**config.mk**
```make
export PLATFORM = asap7
export DESIGN_NAME = ysyx_23060072_pipe_ctrl
export DESIGN_NICKNAME = d
export VERILOG_FILES = /design/src/rtl/ysyx_23060072_pkg.sv /design/src/rtl/ysyx_23060072_pipe_ctrl.sv
export SDC_FILE = /design/constraint.sdc
export NUM_CORES = 1
export LEC_CHECK = 0
export ABC_CLOCK_PERIOD_IN_PS = 841
export BUFFER_PORTS_ARGS = -buffer_cell BUFx2_ASAP7_75t_R
export CORE_MARGIN = 1.2
export CORE_UTILIZATION = 45
export CORNER = TC
export CTS_BUF_LIST = BUFx8_ASAP7_75t_R
export CTS_CLUSTER_SIZE = 20
export DETAILED_ROUTE_END_ITERATION = 6
export HOLD_SLACK_MARGIN = 5.0
export PLACE_DENSITY = 0.7
export RECOVER_POWER = 100
export SYNTH_ARGS = -nofsm -noshare
export SYNTH_HDL_FRONTEND = slang
export SYNTH_SLANG_ARGS = --single-unit
```
**constraint.sdc**
```tcl
# times in ps, capacitances in fF
create_clock -name clk -period 841 [get_ports clk]
set_input_delay 252.3 -clock clk [delete_from_list [all_inputs] [get_ports clk]]
set_output_delay 252.3 -clock clk [all_outputs]
set_load 5 [all_outputs]
```
**src/rtl/ysyx_23060072_pkg.sv**
```systemverilog
// Shared types and constants for the pipeline control slice.
// FSM encoding, counter width and the x0 register address.
package ysyx_23060072_pkg;

  localparam int         CNT_W  = 32;
  localparam logic [4:0] REG_X0 = 5'd0;

  typedef enum logic {
    IDLE     = 1'b0,
    LSU_WAIT = 1'b1
  } lsu_state_e;

endpackage

```
**src/rtl/ysyx_23060072_pipe_ctrl.sv**
```systemverilog
// Stall/flush sequencing for the five-stage RV32E pipe.
// Handles load-use, LSU memory waits, EX redirects and stale fetches.
module ysyx_23060072_pipe_ctrl
  import ysyx_23060072_pkg::*;
(
  input  logic             clk,
  input  logic             rst,
  input  logic             id_has_rs1,
  input  logic             id_has_rs2,
  input  logic [4:0]       id_rs1_addr,
  input  logic [4:0]       id_rs2_addr,
  input  logic             id_store_flag,
  input  logic             id2ex_load_flag,
  input  logic [4:0]       id2ex_wb_addr,
  input  logic             ex_redirect,
  input  logic             lsu_req_valid,
  input  logic             lsu_resp_valid,
  input  logic             ifu_busy,
  input  logic             ifu_resp_valid,
  output logic             pc_stall,
  output logic             if2id_stall,
  output logic             id2ex_stall,
  output logic             ex2lsu_stall,
  output logic             if2id_flush,
  output logic             id2ex_flush,
  output logic             lsu2wb_flush,
  output logic             ifu_resp_drop,
  output logic [CNT_W-1:0] stall_cnt,
  output logic [CNT_W-1:0] flush_cnt
);

  lsu_state_e       state_q, state_d;
  logic             drop_pending_q, drop_pending_d;
  logic [CNT_W-1:0] stall_cnt_q, stall_cnt_d;
  logic [CNT_W-1:0] flush_cnt_q, flush_cnt_d;

  logic load_use;
  logic freeze;
  logic redir_eff;
  logic lu_eff;

  // Hazard classification: freeze beats redirect beats load-use.
  always_comb begin
    load_use  = 1'b0;
    freeze    = 1'b0;
    redir_eff = 1'b0;
    lu_eff    = 1'b0;
    // A store's rs2 is forwarded at LSU, so it never needs the bubble.
    load_use  = id2ex_load_flag
              & (id2ex_wb_addr != REG_X0)
              & ((id_has_rs1 & (id_rs1_addr == id2ex_wb_addr))
               | (id_has_rs2 & (id_rs2_addr == id2ex_wb_addr)
                  & ~id_store_flag));
    freeze    = ((state_q == IDLE) & lsu_req_valid & ~lsu_resp_valid)
              | ((state_q == LSU_WAIT) & ~lsu_resp_valid);
    redir_eff = ex_redirect & ~freeze;
    lu_eff    = load_use & ~freeze & ~redir_eff;
  end

  // Next-state for LSU FSM, drop tracker and perf counters.
  always_comb begin
    state_d        = state_q;
    drop_pending_d = drop_pending_q;
    stall_cnt_d    = stall_cnt_q;
    flush_cnt_d    = flush_cnt_q;
    unique case (state_q)
      IDLE:     if (lsu_req_valid & ~lsu_resp_valid) state_d = LSU_WAIT;
      LSU_WAIT: if (lsu_resp_valid) state_d = IDLE;
      default:  state_d = IDLE;
    endcase
    if (drop_pending_q & ifu_resp_valid)
      drop_pending_d = 1'b0;
    if (redir_eff & ifu_busy & ~ifu_resp_valid)
      drop_pending_d = 1'b1;
    if (freeze | lu_eff)
      stall_cnt_d = stall_cnt_q + 1'b1;
    if (redir_eff)
      flush_cnt_d = flush_cnt_q + 1'b1;
  end

  // State and counter registers.
  always_ff @(posedge clk) begin
    if (rst) begin
      state_q        <= IDLE;
      drop_pending_q <= 1'b0;
      stall_cnt_q    <= '0;
      flush_cnt_q    <= '0;
    end else begin
      state_q        <= state_d;
      drop_pending_q <= drop_pending_d;
      stall_cnt_q    <= stall_cnt_d;
      flush_cnt_q    <= flush_cnt_d;
    end
  end

  // Pipeline control outputs; reset forces bubbles everywhere.
  always_comb begin
    pc_stall      = 1'b0;
    if2id_stall   = 1'b0;
    id2ex_stall   = 1'b0;
    ex2lsu_stall  = 1'b0;
    if2id_flush   = 1'b0;
    id2ex_flush   = 1'b0;
    lsu2wb_flush  = 1'b0;
    ifu_resp_drop = 1'b0;
    if (rst) begin
      if2id_flush   = 1'b1;
      id2ex_flush   = 1'b1;
      lsu2wb_flush  = 1'b1;
      ifu_resp_drop = 1'b1;
    end else begin
      if (freeze) begin
        pc_stall     = 1'b1;
        if2id_stall  = 1'b1;
        id2ex_stall  = 1'b1;
        ex2lsu_stall = 1'b1;
        lsu2wb_flush = 1'b1;
      end else if (redir_eff) begin
        if2id_flush = 1'b1;
        id2ex_flush = 1'b1;
      end else if (lu_eff) begin
        pc_stall    = 1'b1;
        if2id_stall = 1'b1;
        id2ex_flush = 1'b1;
      end
      ifu_resp_drop = ifu_resp_valid & (drop_pending_q | redir_eff);
    end
  end

  assign stall_cnt = stall_cnt_q;
  assign flush_cnt = flush_cnt_q;

endmodule

```
### Word-level counts from Yosys, hierarchy flattened

Cells that the tools add are included.

| storage, ports and cells | value |
|---|---|
| bits of input ports | 26 |
| RAM bits | 0 |
| bits in read-only memories | 0 |
| memories | 0 |
| register bits after elaboration | 66 |
| latch bits | 0 |

| operators by class | value |
|---|---|
| multiply operators | 0 |
| muxes and demuxes | 19 |
| add/sub/neg operators | 2 |
| $lt $le $gt $ge | 0 |
| eq/ne operators | 2 |
| shift-type cells | 0 |
| bitwise gates (word level) | 26 |
| reductions and logical operators | 2 |
| divide/modulo/power cells | 0 |

Operators by type and width:

| kind | count |
|---|---|
| 32-bit by 1-bit adder with 32-bit output, second input constant | 2 |
| 1-bit 2-to-1 mux | 18 |
| 1-bit AND | 16 |
| 5-bit == test | 2 |
| 1-bit NOT | 6 |
| 5-bit nonzero test | 1 |
| 1-bit OR | 4 |
| 1-bit case mux with 2 select lines | 1 |
| 2-bit nonzero test | 1 |

### Logic depth before layout (Yosys ltp)

| logic depth | value |
|---|---|
| depth after elaboration | 12 |
| mapped depth | 10 |

### Worst setup path before layout

Ideal clock, no wire load.

| timing | value |
|---|---|
| path type | input to output |
| start | input id2ex_wb_addr[4] |
| end | output pc_stall |
| path slack | 83.1 ps |
| stages on the path | 9 |
| data required time | 588.7 ps |
| arrival | 505.6 ps |
| buffers on the path | 3 |
| cell sequence | XNOR2x2 -> AND4x1 -> AND3x1 -> OA21x2 -> BUFx3 -> NOR2x1 -> BUFx2 -> NOR2x1 -> BUFx2 |

| on the way | value |
|---|---|
| word-level cells in the longest chain between the ends | 11 |
| elaborated cells between the ends (all ways) | 15 |

Ends and longest elaborated chain:

| element | line | RTL |
|---|---|---|
| start: declaration | ysyx_23060072_pipe_ctrl.sv:14 | `input logic [4:0] id2ex_wb_addr,` |
| 5-bit == test | ysyx_23060072_pipe_ctrl.sv:52 | `\| (id_has_rs2 & (id_rs2_addr == id2ex_wb_addr)` |
| 1-bit AND | ysyx_23060072_pipe_ctrl.sv:52 |  |
| 1-bit AND | ysyx_23060072_pipe_ctrl.sv:53 | `& ~id_store_flag));` |
| 1-bit OR | ysyx_23060072_pipe_ctrl.sv:52 |  |
| 1-bit AND (*) | ysyx_23060072_pipe_ctrl.sv:51 | `& ((id_has_rs1 & (id_rs1_addr == id2ex_wb_addr))` |
| 1-bit AND (*) (2 in a row) | ysyx_23060072_pipe_ctrl.sv:57 | `lu_eff = load_use & ~freeze & ~redir_eff;` |
| 1-bit 2-to-1 mux (*) (4 in a row) | - |  |
| end: declaration | ysyx_23060072_pipe_ctrl.sv:20 | `output logic pc_stall,` |

Mark *: on every way between the ends. The rest lies on a longest branch, timed or not.

### Worst setup path after layout

| timing | value |
|---|---|
| start | input rst |
| end | output ex2lsu_stall |

| on the way | value |
|---|---|
| word-level cells in the longest chain between the ends | 1 |

Ends and longest elaborated chain:

| element | line | RTL |
|---|---|---|
| start: declaration | ysyx_23060072_pipe_ctrl.sv:7 | `input logic rst,` |
| 1-bit 2-to-1 mux | ysyx_23060072_pipe_ctrl.sv:106 | `if (rst) begin` |
| end: declaration | ysyx_23060072_pipe_ctrl.sv:23 | `output logic ex2lsu_stall,` |

Every way passes these cells.

==> qor.log <==
[sta] Max Transition Viols Final 0
[power] part of the total power dissipated in combinational logic 8.0%
[layout] Syn-to-layout area delta 19.87%
[critical_path] startpoint kind of the worst setup timing path input pin
[floorplan] core area 108.0 um^2
[global_routing] global-route wire length before repair 1606 um
[sta] final setup violation count 0
[synth] dominant cell by count in the synthesized netlist INVx1_ASAP7_75t_R
[flow_run] Max Cap Viol 0
[layout] Layout fillers 612
[power] maximum resistive drop on vdd 1.457 mV
[critical_path] classification of the worst setup path in -> out
[clocking] clock network latency to the later pin of the worst-skew pair 53 ps
[clocking] Num CTS Buffers 9
[global_routing] maximum number of pins on one net before global-route repair 38
[synth] Synth Warn # 1
[placement] detailed placer's ending HPWL 745.3 um
[synth] number of instances in the synthesized netlist 406
[synth] Netlist Area Pre-Place 50.49 um^2
[clocking] CTS tree done
[layout] Util after Layout 56.02%
[synth] cell type with the largest total area after synthesis DFFHQNx1_ASAP7_75t_R
[power] power dissipated by switching net loads 0.04015 mW
[sta] final critical-path required period 721.1 ps
[sta] Tcrit/Tclk final 85.74%
[floorplan] area of the die 168.8 um^2
[critical_path] CP Capture Type output port
[drt] via count 3,707
[synth] largest cells by area after synthesis DFFHQNx1_ASAP7_75t_R, XNOR2x2_ASAP7_75t_R, INVx1_ASAP7_75t_R
[floorplan] effective utilization at floorplan 46.73%
[clocking] post-CTS resize count 0
[sta] Final Skew 2.525 ps
[layout] fraction of layout instances using a drive strength above 1 40.20%
[synth] share of synthesized area occupied by flip-flops and latches 38.12%
[sta] final hold violations 0
[placement] number of placed cells counting well taps 563
[synth] net count after synthesis 432
[critical_path] required time of the critical path 589 ps
[clocking] CTS H-tree lvls 3
[global_routing] total congestion overflow after global routing 0
[placement] count of input and output buffers 97
[floorplan] die span in y 12.99 um
[power] leakage power 58.14 nW
[drt] antenna viol nets, final 0
[clocking] clock-pin transition on the worst setup and hold timing paths 14 ps
[synth] async set-reset flop share out of synthesis 0%
[power] switching share of power 21.61%
[layout] number of non-filler instances in the completed layout 576
[sta] unrepaired setup endpoints after global routing false
[power] sequential share of power 51.0%
[global_routing] All-Layer GR Usage 7.384%
[clocking] Clk Tree Root Cell BUFx8_ASAP7_75t_R
[layout] number of diodes 0
[power] overall power 0.1858 mW
[power] internal power consumption 0.1456 mW
[layout] final net count 524
[floorplan] horizontal die dimension 12.99 um
[clocking] Setup Fix Bufs, Post-CTS 0
[sta] Total Negative Setup Slacks 0 ps
[synth] most numerous cell types in the synthesized netlist INVx1_ASAP7_75t_R, DFFHQNx1_ASAP7_75t_R, OR3x1_ASAP7_75t_R
[synth] synthesized area divided by synthesized cell count 0.1244 um^2
[placement] Routability Congestion 0.5317
[clocking] number of buffers inserted for hold repair after clock tree synthesis 0
[drt] number of remaining DRC errors 0
[synth] number of unique standard cell types used by synthesis 30
[run_status] run status complete, no violations
[sta] FMAX 1387 MHz
[drt] Routed Wire Length 979 um
[critical_path] Crit path arrival time 469 ps
[sta] Worst Hold Margin 57.77 ps
[sta] relative max-transition margin 54.76%
[clocking] worst-case clock buffer depth 2
[critical_path] largest driver fanout on the critical path 21
[power] total power per unit cell area 3070 nW/um^2
[floorplan] placement row count 38
[drt] mean routed wirelength per cell 1.700 um
[drt] drt first-iter violations 78
[clocking] count of clock tree sinks 66
[synth] predominant post-synthesis flop cell DFFHQNx1_ASAP7_75t_R
[sta] actual slew at the worst max-slew pin 144.8 ps
[global_routing] vias in the first global route 3,634
[synth] flop and latch count out of synthesis 66
[power] relative contribution of the clock network to total power 41.0%
[floorplan] total I/O pin count 98
[drt] via density per instance 6.436
[drt] Detailed Routing Iterations Pass 1 3
[min_path] type of the tightest min-delay check reg -> reg
[synth] portion of synthesized cell area occupied by the leading cell type 38.12%
-- routing by layer --
metal	wire, um	track usage [%]
M7	0	0
M6	0	0
M5	60	4.124
M4	99	3.217
M3	433	13.56
M2	386	15.64
-- final cells by class --
type	instances	area (um^2)	share of cell area (%)
Multi-Input combinational cell	246	26.51	43.80
Inverter	76	3.324	5.493
Timing Repair Buffer	99	7.217	11.92
Clock buffer	11	1.925	3.180
Clock inverter	2	0.08748	0.1445
Sequential cell	66	19.25	31.80
Tap cell	76	2.216	3.662
-- worst paths after layout --
path | slack, ps | cells past startpoint | to | startpoint
worst max-delay path | 120 | 4 | ex2lsu_stall | rst
worst min-delay path | 58 | 1 | stall_cnt[4] | stall_cnt[4]
worst max register to register | 444 | 6 | flush_cnt[31] | state_q
worst min register to register | 58 | 1 | stall_cnt[4] | stall_cnt[4]
-- per-stage QoR --
step	area [um^2]	setup WS, ps
2_1_floorplan	50.49	83.08
3_3_place_gp	58.55	121.3
3_5_place_dp	58.55	120.2
4_1_cts	60.57	120.0
5_1_grt	60.52	103.7
6_report	60.52	119.9
-- sequential cells by signal, summed over array words and instances (netlist names) --
signal,count
stall_cnt,32
flush_cnt,32
drop_pending_q,1
state_q,1
-- cell usage in the layout (no fill, tap or decap) --
cell / count
AND2x2_ASAP7_75t_R: 20
AND3x1_ASAP7_75t_R: 24
AND3x2_ASAP7_75t_R: 1
AND4x1_ASAP7_75t_R: 6
AND5x1_ASAP7_75t_R: 1
AO21x1_ASAP7_75t_R: 12
AO31x2_ASAP7_75t_R: 5
AOI211x1_ASAP7_75t_R: 3
AOI21x1_ASAP7_75t_R: 6
AOI221x1_ASAP7_75t_R: 1
BUFx2_ASAP7_75t_R: 99
BUFx8_ASAP7_75t_R: 11
DFFHQNx1_ASAP7_75t_R: 66
INVx1_ASAP7_75t_R: 78
NAND2x1_ASAP7_75t_R: 15
NOR2x1_ASAP7_75t_R: 12
NOR3x1_ASAP7_75t_R: 1
OA211x2_ASAP7_75t_R: 10
OA21x2_ASAP7_75t_R: 14
OA31x2_ASAP7_75t_R: 1
OAI21x1_ASAP7_75t_R: 16
OAI22x1_ASAP7_75t_R: 1
OR2x2_ASAP7_75t_R: 15
OR3x1_ASAP7_75t_R: 35
OR4x1_ASAP7_75t_R: 12
OR5x1_ASAP7_75t_R: 9
XNOR2x1_ASAP7_75t_R: 1
XNOR2x2_ASAP7_75t_R: 24
XOR2x2_ASAP7_75t_R: 1
-- logic make-up (layout without fill, tap and decap cells) --
kind of cell,after synthesis,in the layout,synth area share (%)
simple gates,151,151,27.43
buf+inv,94,188,9.385
compound gates,69,69,16.78
flops,66,66,38.12
xor+xnor,26,26,8.288
-- power groups by stage --
stage	logic [mW]	clock network (mW)	registers (mW)
2_1_floorplan	0.0111	0	0.0975
3_5_place_dp	0.0151	0	0.0975
3_3_place_gp	0.0151	0	0.0975
4_1_cts	0.0152	0.0772	0.0948
5_1_grt	0.0157	0.0803	0.0947
6_report	0.0149	0.0761	0.0948
-- worst max-delay path, cell delays in order --
cell and delay [ps]:
BUFx2_ASAP7_75t_R 52, INVx1_ASAP7_75t_R 83, AND2x2_ASAP7_75t_R 48, BUFx2_ASAP7_75t_R 28
Power figures use the tool's default switching activity.
